`config.mk`:
```
export PLATFORM = ihp-sg13g2
export DESIGN_NAME = poly_compress_pipe
export DESIGN_NICKNAME = d
export VERILOG_FILES = /design/src/rtl/poly_compress_pipe_pkg.sv /design/src/rtl/poly_compress_pipe_comp_lane.sv /design/src/rtl/poly_compress_pipe.sv
export SDC_FILE = /design/constraint.sdc
export NUM_CORES = 2
export LEC_CHECK = 0
export BUFFER_PORTS_ARGS = -buffer_cell sg13g2_buf_2
export CAP_MARGIN = 40
export CORE_ASPECT_RATIO = 1.4
export CORE_MARGIN = 25
export CORE_UTILIZATION = 30
export DETAILED_ROUTE_END_ITERATION = 8
export PLACE_DENSITY = 0.52
export SLEW_MARGIN = 20
export SYNTH_ARGS = -nofsm -noshare
export SYNTH_HDL_FRONTEND = slang
export SYNTH_HIERARCHICAL = 1
export SYNTH_SLANG_ARGS = --single-unit
export TNS_END_PERCENT = 50
```
`constraint.sdc`:
```
create_clock -name clk -period 4.2 [get_ports clk]
set_clock_uncertainty 0.2 [all_clocks]
set_input_delay 0.42 -clock clk [delete_from_list [all_inputs] [get_ports clk]]
set_output_delay 0.42 -clock clk [all_outputs]
set_load 0.02 [all_outputs]
```
`src/rtl/poly_compress_pipe_pkg.sv`:
```
// kyber_comp_pkg: shared constants and types for the Kyber coefficient
// compress/decompress pipeline.
//   KYBER_Q / KYBER_Q_HALF : modulus and its rounding offset floor(q/2)
//   RECIP_M / RECIP_SHIFT  : reciprocal multiplier ceil(2^36/q) and shift
//   D_MAX                  : largest supported compression depth
//   comp_mode_e            : per-beat operation select
package kyber_comp_pkg;

  localparam int unsigned KYBER_Q      = 3329;
  localparam int unsigned KYBER_Q_HALF = 1664;
  localparam int unsigned RECIP_M      = 20642679;
  localparam int unsigned RECIP_SHIFT  = 36;
  localparam int unsigned D_MAX        = 11;

  typedef enum logic {
    CMP_COMPRESS   = 1'b0,
    CMP_DECOMPRESS = 1'b1
  } comp_mode_e;

  // Depths outside 1..D_MAX produce an all-zero lane result.
  function automatic logic d_supported(input logic [3:0] d);
    return (d != 4'd0) && (d <= 4'(D_MAX));
  endfunction

endpackage

```
`src/rtl/poly_compress_pipe_comp_lane.sv`:
```
// comp_lane: one coefficient lane of the 3-stage compress/decompress datapath.
// Ports:
//   clk, rst_n        clock, asynchronous active-low reset
//   en                shared stage enable; all three stages shift together
//   coeff             low 12 bits of the lane input container
//   mode_s0, d_s0     mode/depth of the beat entering S1 (from the input)
//   mode_s1, d_s1     mode/depth of the beat currently held in S1
//   mode_s2, d_s2     mode/depth of the beat currently held in S2
//   result            S3 lane result, zero-extended to 16 bits
module comp_lane
  import kyber_comp_pkg::*;
(
  input  logic        clk,
  input  logic        rst_n,
  input  logic        en,
  input  logic [11:0] coeff,
  input  comp_mode_e  mode_s0,
  input  logic [3:0]  d_s0,
  input  comp_mode_e  mode_s1,
  input  logic [3:0]  d_s1,
  input  comp_mode_e  mode_s2,
  input  logic [3:0]  d_s2,
  output logic [15:0] result
);

  logic [23:0] s1;
  logic [48:0] s2;

  logic [11:0] y_in;
  logic [23:0] n_next;
  logic [23:0] m_next;
  logic [48:0] prod_next;
  logic [48:0] rnd_next;
  logic [12:0] quot;
  logic [12:0] mask_d;
  logic [15:0] res_c;
  logic [15:0] res_d;

  // S1: compress forms (x << d) + floor(q/2); decompress forms y * q with
  // y masked to its low d bits. Both fit a shared 24-bit register.
  always_comb begin
    y_in   = coeff & ((12'd1 << d_s0) - 12'd1);
    n_next = ({12'd0, coeff} << d_s0) + 24'(KYBER_Q_HALF);
    m_next = 24'(y_in) * 24'(KYBER_Q);
  end

  always_ff @(posedge clk or negedge rst_n) begin
    if (!rst_n) begin
      s1 <= '0;
    end else if (en) begin
      s1 <= (mode_s0 == CMP_DECOMPRESS) ? m_next : n_next;
    end
  end

  // S2: compress multiplies by the reciprocal; decompress adds the
  // half-LSB rounding term 2^(d-1). Unsupported depths give garbage here
  // that S3 discards.
  always_comb begin
    prod_next = 49'(s1) * 49'(RECIP_M);
    rnd_next  = 49'(s1) + (49'd1 << (d_s1 - 4'd1));
  end

  always_ff @(posedge clk or negedge rst_n) begin
    if (!rst_n) begin
      s2 <= '0;
    end else if (en) begin
      s2 <= (mode_s1 == CMP_DECOMPRESS) ? rnd_next : prod_next;
    end
  end

  // S3: compress takes the quotient and wraps it mod 2^d; decompress
  // shifts the rounded product down by d.
  always_comb begin
    quot   = 13'(s2 >> RECIP_SHIFT);
    mask_d = (13'd1 << d_s2) - 13'd1;
    res_c  = 16'(quot & mask_d);
    res_d  = 16'(s2 >> d_s2);
  end

  always_ff @(posedge clk or negedge rst_n) begin
    if (!rst_n) begin
      result <= '0;
    end else if (en) begin
      if (!d_supported(d_s2)) begin
        result <= '0;
      end else if (mode_s2 == CMP_DECOMPRESS) begin
        result <= res_d;
      end else begin
        result <= res_c;
      end
    end
  end

endmodule

```
`src/rtl/poly_compress_pipe.sv`:
```
// poly_compress_pipe: streaming multi-lane Kyber Compress_q / Decompress_q
// with a fixed 3-stage pipeline and valid/ready flow control.
// Ports:
//   clk, rst_n            clock, asynchronous active-low reset
//   mode_i, d_i           per-beat mode (0 compress, 1 decompress) and depth
//   in_valid, in_ready    input handshake; in_ready is combinational
//   in_data, in_last      LANES x COEFF_W coefficients and end marker
//   out_valid, out_ready  output handshake
//   out_data, out_last    LANES x COEFF_W results and the beat's end marker
//   range_err             sticky compress-input range error
// Build option: POLY_COMPRESS_RANGE_CHK_EN enables the range check; when
// undefined range_err is tied to 0.
module poly_compress_pipe
  import kyber_comp_pkg::*;
#(
  parameter int LANES   = 4,
  parameter int COEFF_W = 16
) (
  input  logic                     clk,
  input  logic                     rst_n,
  input  logic                     mode_i,
  input  logic [3:0]               d_i,
  input  logic                     in_valid,
  output logic                     in_ready,
  input  logic [LANES*COEFF_W-1:0] in_data,
  input  logic                     in_last,
  output logic                     out_valid,
  input  logic                     out_ready,
  output logic [LANES*COEFF_W-1:0] out_data,
  output logic                     out_last,
  output logic                     range_err
);

  logic       adv;
  comp_mode_e mode_in;
  logic       v1, v2, v3;
  logic       last1, last2, last3;
  comp_mode_e mode_s1, mode_s2;
  logic [3:0] d_s1, d_s2;
  logic       unused_hi;

  // Every stage moves when the output slot is empty or being drained;
  // bubbles travel with the data rather than being squeezed out.
  assign adv       = out_ready | ~out_valid;
  assign in_ready  = adv;
  assign mode_in   = comp_mode_e'(mode_i);
  assign out_valid = v3;
  assign out_last  = last3;

  always_ff @(posedge clk or negedge rst_n) begin
    if (!rst_n) begin
      v1      <= 1'b0;
      v2      <= 1'b0;
      v3      <= 1'b0;
      last1   <= 1'b0;
      last2   <= 1'b0;
      last3   <= 1'b0;
      mode_s1 <= CMP_COMPRESS;
      mode_s2 <= CMP_COMPRESS;
      d_s1    <= 4'd0;
      d_s2    <= 4'd0;
    end else if (adv) begin
      v1      <= in_valid;
      v2      <= v1;
      v3      <= v2;
      last1   <= in_last;
      last2   <= last1;
      last3   <= last2;
      mode_s1 <= mode_in;
      mode_s2 <= mode_s1;
      d_s1    <= d_i;
      d_s2    <= d_s1;
    end
  end

  for (genvar k = 0; k < LANES; k++) begin : g_lane
    logic [15:0] lane_res;

    comp_lane u_lane (
      .clk     (clk),
      .rst_n   (rst_n),
      .en      (adv),
      .coeff   (in_data[k*COEFF_W +: 12]),
      .mode_s0 (mode_in),
      .d_s0    (d_i),
      .mode_s1 (mode_s1),
      .d_s1    (d_s1),
      .mode_s2 (mode_s2),
      .d_s2    (d_s2),
      .result  (lane_res)
    );

    assign out_data[k*COEFF_W +: COEFF_W] = COEFF_W'(lane_res);
  end

  // Container bits above the 12-bit coefficient carry no information.
  always_comb begin
    unused_hi = 1'b0;
    for (int k = 0; k < LANES; k++) begin
      unused_hi = unused_hi ^ (^in_data[k*COEFF_W+12 +: COEFF_W-12]);
    end
  end

`ifdef POLY_COMPRESS_RANGE_CHK_EN
  logic any_bad;
  logic range_err_q;

  // Only compress inputs must be reduced mod q; decompress inputs are
  // masked to d bits and can never be out of range.
  always_comb begin
    any_bad = 1'b0;
    for (int k = 0; k < LANES; k++) begin
      if (in_data[k*COEFF_W +: 12] >= 12'(KYBER_Q)) begin
        any_bad = 1'b1;
      end
    end
  end

  always_ff @(posedge clk or negedge rst_n) begin
    if (!rst_n) begin
      range_err_q <= 1'b0;
    end else if (in_valid && adv && (mode_in == CMP_COMPRESS) && any_bad) begin
      range_err_q <= 1'b1;
    end
  end

  assign range_err = range_err_q;
`else
  assign range_err = 1'b0;
`endif

endmodule

```
# Word-level counts from Yosys, hierarchy flattened
# Index checks and enable logic that the tools add are counted.
[classes] addsub=11 mul=8 magnitude_cmp=1 shifts=11 n_mux=16 bitwise=10 n_reduce_logical=2
[ops] cell="$add 24x49->49" count=4
[ops] cell="$mul 24x25->49 const B" count=4
[ops] cell="$mux 49" count=4
[ops] cell="$shr 49x4->16" count=4
[ops] cell="$mux 16" count=8
[ops] cell="$add 24x11->24 const B" count=4
[ops] cell="$mul 12x12->24 const B" count=4
[ops] cell="$mux 24" count=4
[ops] cell="$shl 12x4->24" count=4
[ops] cell="$and 13x13->13" count=4
[ops] cell="$shl 1x4->49 const A" count=1
[ops] cell="$and 12x12->12" count=4
[ops] cell="$shl 1x4->13 const A" count=1
[ops] cell="$sub 13x1->13 const B" count=1
[ops] cell="$shl 1x4->12 const A" count=1
[ops] cell="$sub 12x1->12 const B" count=1
[ops] cell="$le 4x4->1 const B" count=1
[ops] cell="$reduce_bool 4->1" count=1
[ops] cell="$sub 4x1->4 const B" count=1
[ops] cell="$logic_and 1x1->1" count=1
[ops] cell="$not 1->1" count=1
[ops] cell="$or 1x1->1" count=1
[totals] regBits=372 input_bits=74 output_inout_bits=68 wordCells=81

# Depth between registers and ports, before layout
[depth] depth_word=5 ltp_mapped=34

# Modules after synthesis
# Netlist, hierarchy kept.
[by_module_without_submodules] module="comp_lane (g_lane[2].u_lane ...)" instances=2 cells_each=4892 area_per_inst_um2=53398.0
[by_module_without_submodules] module="comp_lane (g_lane[0].u_lane)" instances=1 cells_each=4840 area_per_inst_um2=53258.0
[by_module_without_submodules] module="comp_lane (g_lane[1].u_lane)" instances=1 cells_each=4862 area_per_inst_um2=53184.8
[by_module_without_submodules] module="poly_compress_pipe" instances=1 cells_each=37 area_per_inst_um2=1175.7

# Worst setup path before layout
# No wires, ideal clock.
[synth_timing] path_type="reg-to-reg" start="register g_lane[0].u_lane.s1[18]" end="register g_lane[0].u_lane.s2[46]" t_arrival_ps=3466 t_required_ps=3875 path_slack_ps=409 stages_incl_launch_ff=29 path_buffers=7 path_cell_list="dfrbpq_1 buf_8 buf_8 buf_8 buf_16 nand2b_1 nand2_1 a221oi_1 or4_1 buf_1 a22oi_1 buf_1 xnor2_1 mux2_1 nor4_2 xor2_1 xnor2_1 xnor2_1 mux2_1 a221oi_1 nor2b_2 inv_2 nor3_2 and2_1 buf_2 a21oi_1 a221oi_1 xnor2_1 o21ai_1"
[synth_between] elab_chain_cells=2
[synth_rtl] element="from (decl)" line_no="poly_compress_pipe_comp_lane.sv:26" text="logic [23:0] s1;"
[synth_rtl] element="from (signal assigned)" line_no="poly_compress_pipe_comp_lane.sv:51" text="s1 <= (mode_s0 == CMP_DECOMPRESS) ? m_next : n_next;"
[synth_rtl] element="$mul 24x25->49 or $add 24x49->49 (tied branches)" line_no="poly_compress_pipe_comp_lane.sv:59, poly_compress_pipe_comp_lane.sv:60"
[synth_rtl] element="$mux 49 *" line_no="poly_compress_pipe_comp_lane.sv:67" text="s2 <= (mode_s1 == CMP_DECOMPRESS) ? rnd_next : prod_next;"
[synth_rtl] element="to (signal assigned)" line_no="poly_compress_pipe_comp_lane.sv:67"
[synth_rtl] element="to (decl)" line_no="poly_compress_pipe_comp_lane.sv:27" text="logic [48:0] s2;"
# Mark *: on every way between the ends. The rest lies on a longest branch, timed or not.
# A chain may end at the register's enable or synchronous reset.

# Worst setup path after layout
[layout_timing] start="register g_lane[0].u_lane.s1[21]" end="register g_lane[0].u_lane.s2[38]"
# The elaborated chain is that of the path after synthesis.

==> metrics <==
largest family of logic cells by synthesized area simple AND/OR/NAND/NOR gates; Post-Syn Instances between 15000 and 20000; Tap Cells 0; fill count 49400; HPWL reported at the end of detailed placement 621000 microns; number of nets in the layout around 23000; post-synthesis simple-gate area fraction just under 30%; Core Region 712000 sq um; CTS sink cnt 330; pin count of the biggest net entering global routing 9; root buf cell buf_16; minimum clock period 4160 ps; total track usage ~11%; top-level I/O count 142; vias in the first global route 137000; max-fanout violation count 0; fin area roughly 240000 sq um; Post-synth top cells o21ai_1 (2268), xnor2_1 (1967), nand2_1 (1861), nor2_1 (1751), a21oi_1 (1657); Crit. End Element register; Metal2 WL 357000 microns; compound-gate portion of the synthesized area 26.0%; outcome complete, no violations; Synth Flop Type dfrbpq_1; syn_nets 19600; RSZ-0062 raised after global routing true; CTS tree built; DIE WIDTH between 700 and 800 microns; worst-margin pin slew 789 ps; Synth area leader xnor2_1; non-filler cells, final 23000; relative slew slack 68.5%; share of layout cells above drive strength 1 10.3%; Max stage delay on crit path between 200 and 300 ps; remaining routing DRC violations 0; placed insts 22100; Routability Congestion roughly 0.58; Most common cell on crit path xnor2_1; FMAX 240 MHz; Final setup viols 0; hold violation total from the final report 0; Crit path max-delay family XOR/XNOR gates; dpl ws -150 ps; critical path required time 4220 ps; most common cell in the synthesized netlist o21ai_1; input/output buffers 124; Yosys reg bits 330; die height 1050 microns; Iter 0 DRT Violations 14600; xor and xnor fraction of the mapped netlist area between 10% and 20%; grt total ovfl 0; Vias 154000; Row Count 264; Slowest cell on crit path dfrbpq_2; worst hold path class reg2reg; Seq/Total Area, Yosys around 7.5%; post-synth top area share 13.3%; Tcrit/Tclk final 99.2%; post-synthesis instance area about 210000 sq um; maxcap violations 0; clock latency at the later pin of the worst-skew pair about 370 ps; antenna violations before repair 17; CTS buffer count 52; multiplexer share of the synthesized area 6.36%; Max Root-Sink Buffers 3; vias per cell 6.72; synth top area cells xnor2_1 (13%), o21ai_1 (9.6%), dfrbpq_1 (7.5%); Layout Utilization roughly a third; Yosys cell types 44; H-tree levels 3; Syn-to-layout area delta 13.9%; DR pass1 iterations 5; WL Metal3 270000 microns; number of routed nets with antenna violations 0; average cell area after synthesis 11.0 sq um; setup ws final 35.0 ps; kind of start point of the critical path register; final wirelength 727000 microns; CP Buf/Inv Count 8; WL Metal4 98200 microns; placed cell area 230000 sq um; Worst Path Class, Setup reg2reg; Worst Path Max Fanout 8; first-pass GRT wire length slightly above 1000000 microns; Yosys Warn Count 7; Initial Util 30.1%; CP arrival 4190 ps; die area 803000 sq um; Slew Limit Fails 0; mean routed wirelength per cell 31.6 microns; clk slew on worst S/H paths 30 ps
logic make-up after synthesis:
family | after synthesis
other cells | 1
simple gates | 7356
flops | 330
xor+xnor | 2501
mux | 715
buf+inv | 3093
compound gates | 5527
flip-flops by register name, summed over array words and instances (netlist names), 4 cells and up:
register / cells
g_lane.u_lane/s1: 96
g_lane.u_lane/result: 64
d_s1: 4
g_lane.u_lane/s2: 154
d_s2: 4
metrics by stage:
stage          setup TNS, ps  hold WS, ps
3_3_place_gp           -1170         73.8
6_report                   0         81.5
5_1_grt                -6950         94.1
4_1_cts                -91.7         72.5
2_1_floorplan              0         60.4
3_5_place_dp           -2100         77.8
cell type report:
type	count	area, sq um	share of cell area [%]
antenna	1	5.44	0.00223
clock buffer	58	2610	1.07
clock inverter	6	41.7	0.0171
inverter	457	2550	1.05
multi-input combinational	16100	171000	70.2
sequential	330	16300	6.67
tie	1	7.26	0.00297
timing repair buffer	6011	51300	21.0
metal layers:
metal	vias up	share of wire, %	GRT usage [%]
Metal2	71700	49	28.6
Metal3	8940	37	14.6
Metal4	167	14	2.17
Metal5	-	0.16	0.00539
Metal1	73500	-	-
worst register-to-register path, stage delays in order (launching register included):
cell,delay (ps)
dfrbpq_2,280
buf_8,130
nor2b_1,250
a221oi_1,250
xnor2_1,150
buf_2,110
o21ai_1,150
xnor2_1,150
buf_1,100
buf_1,100
xor2_1,130
xnor2_1,160
xor2_1,170
xnor2_1,120
xnor2_1,130
buf_1,120
nand3_1,90
a221oi_1,190
nor2b_2,180
buf_8,100
inv_2,50
nor3_1,110
o21ai_1,80
buf_1,90
o21ai_1,90
a22oi_1,100
xor2_1,130
o21ai_1,100
cell usage in the layout (no fill, tap or decap), types with 337 or more instances in the layout:
master,count
buf_1,4428
o21ai_1,2268
xnor2_1,1967
nand2_1,1800
nor2_1,1688
a21oi_1,1527
buf_2,1142
mux2_1,666
a22oi_1,589
nand3_1,576
xor2_1,534
nand2b_1,513
a221oi_1,506
and2_1,467
a21o_1,448
nor3_1,439
inv_1,425
nor2b_1,342
or2_1,337
final timing paths:
check | cells after the start | to | slack (ps) | startpoint
max in group asynchronous | 5 | g_lane[3].u_lane/s2[26] | 2480 | rst_n
min in group asynchronous | 2 | g_lane[3].u_lane/s1[2] | 500 | rst_n
max | 27 | g_lane[0].u_lane/s2[38] | 40 | g_lane[0].u_lane/s1[21]
min reg2reg | 2 | g_lane[3].u_lane/s2[25] | 80 | g_lane[3].u_lane/s2[25]
max reg2reg | 27 | g_lane[0].u_lane/s2[38] | 40 | g_lane[0].u_lane/s1[21]
min | 2 | g_lane[3].u_lane/s2[25] | 80 | g_lane[3].u_lane/s2[25]
timing repair:
item / CTS / global route
endpoints found under the setup margin: 52 / 81
hold buffers: 5 / 0
endpoints found under the hold margin: 6 / 0
pin swaps: 133 / 893
setup buffers: 159 / 694
resized for setup: 113 / 939
Power is left out: the tool's default activity adds up to more than one toggle a clock period on the data nets, which glitch-free logic cannot reach.
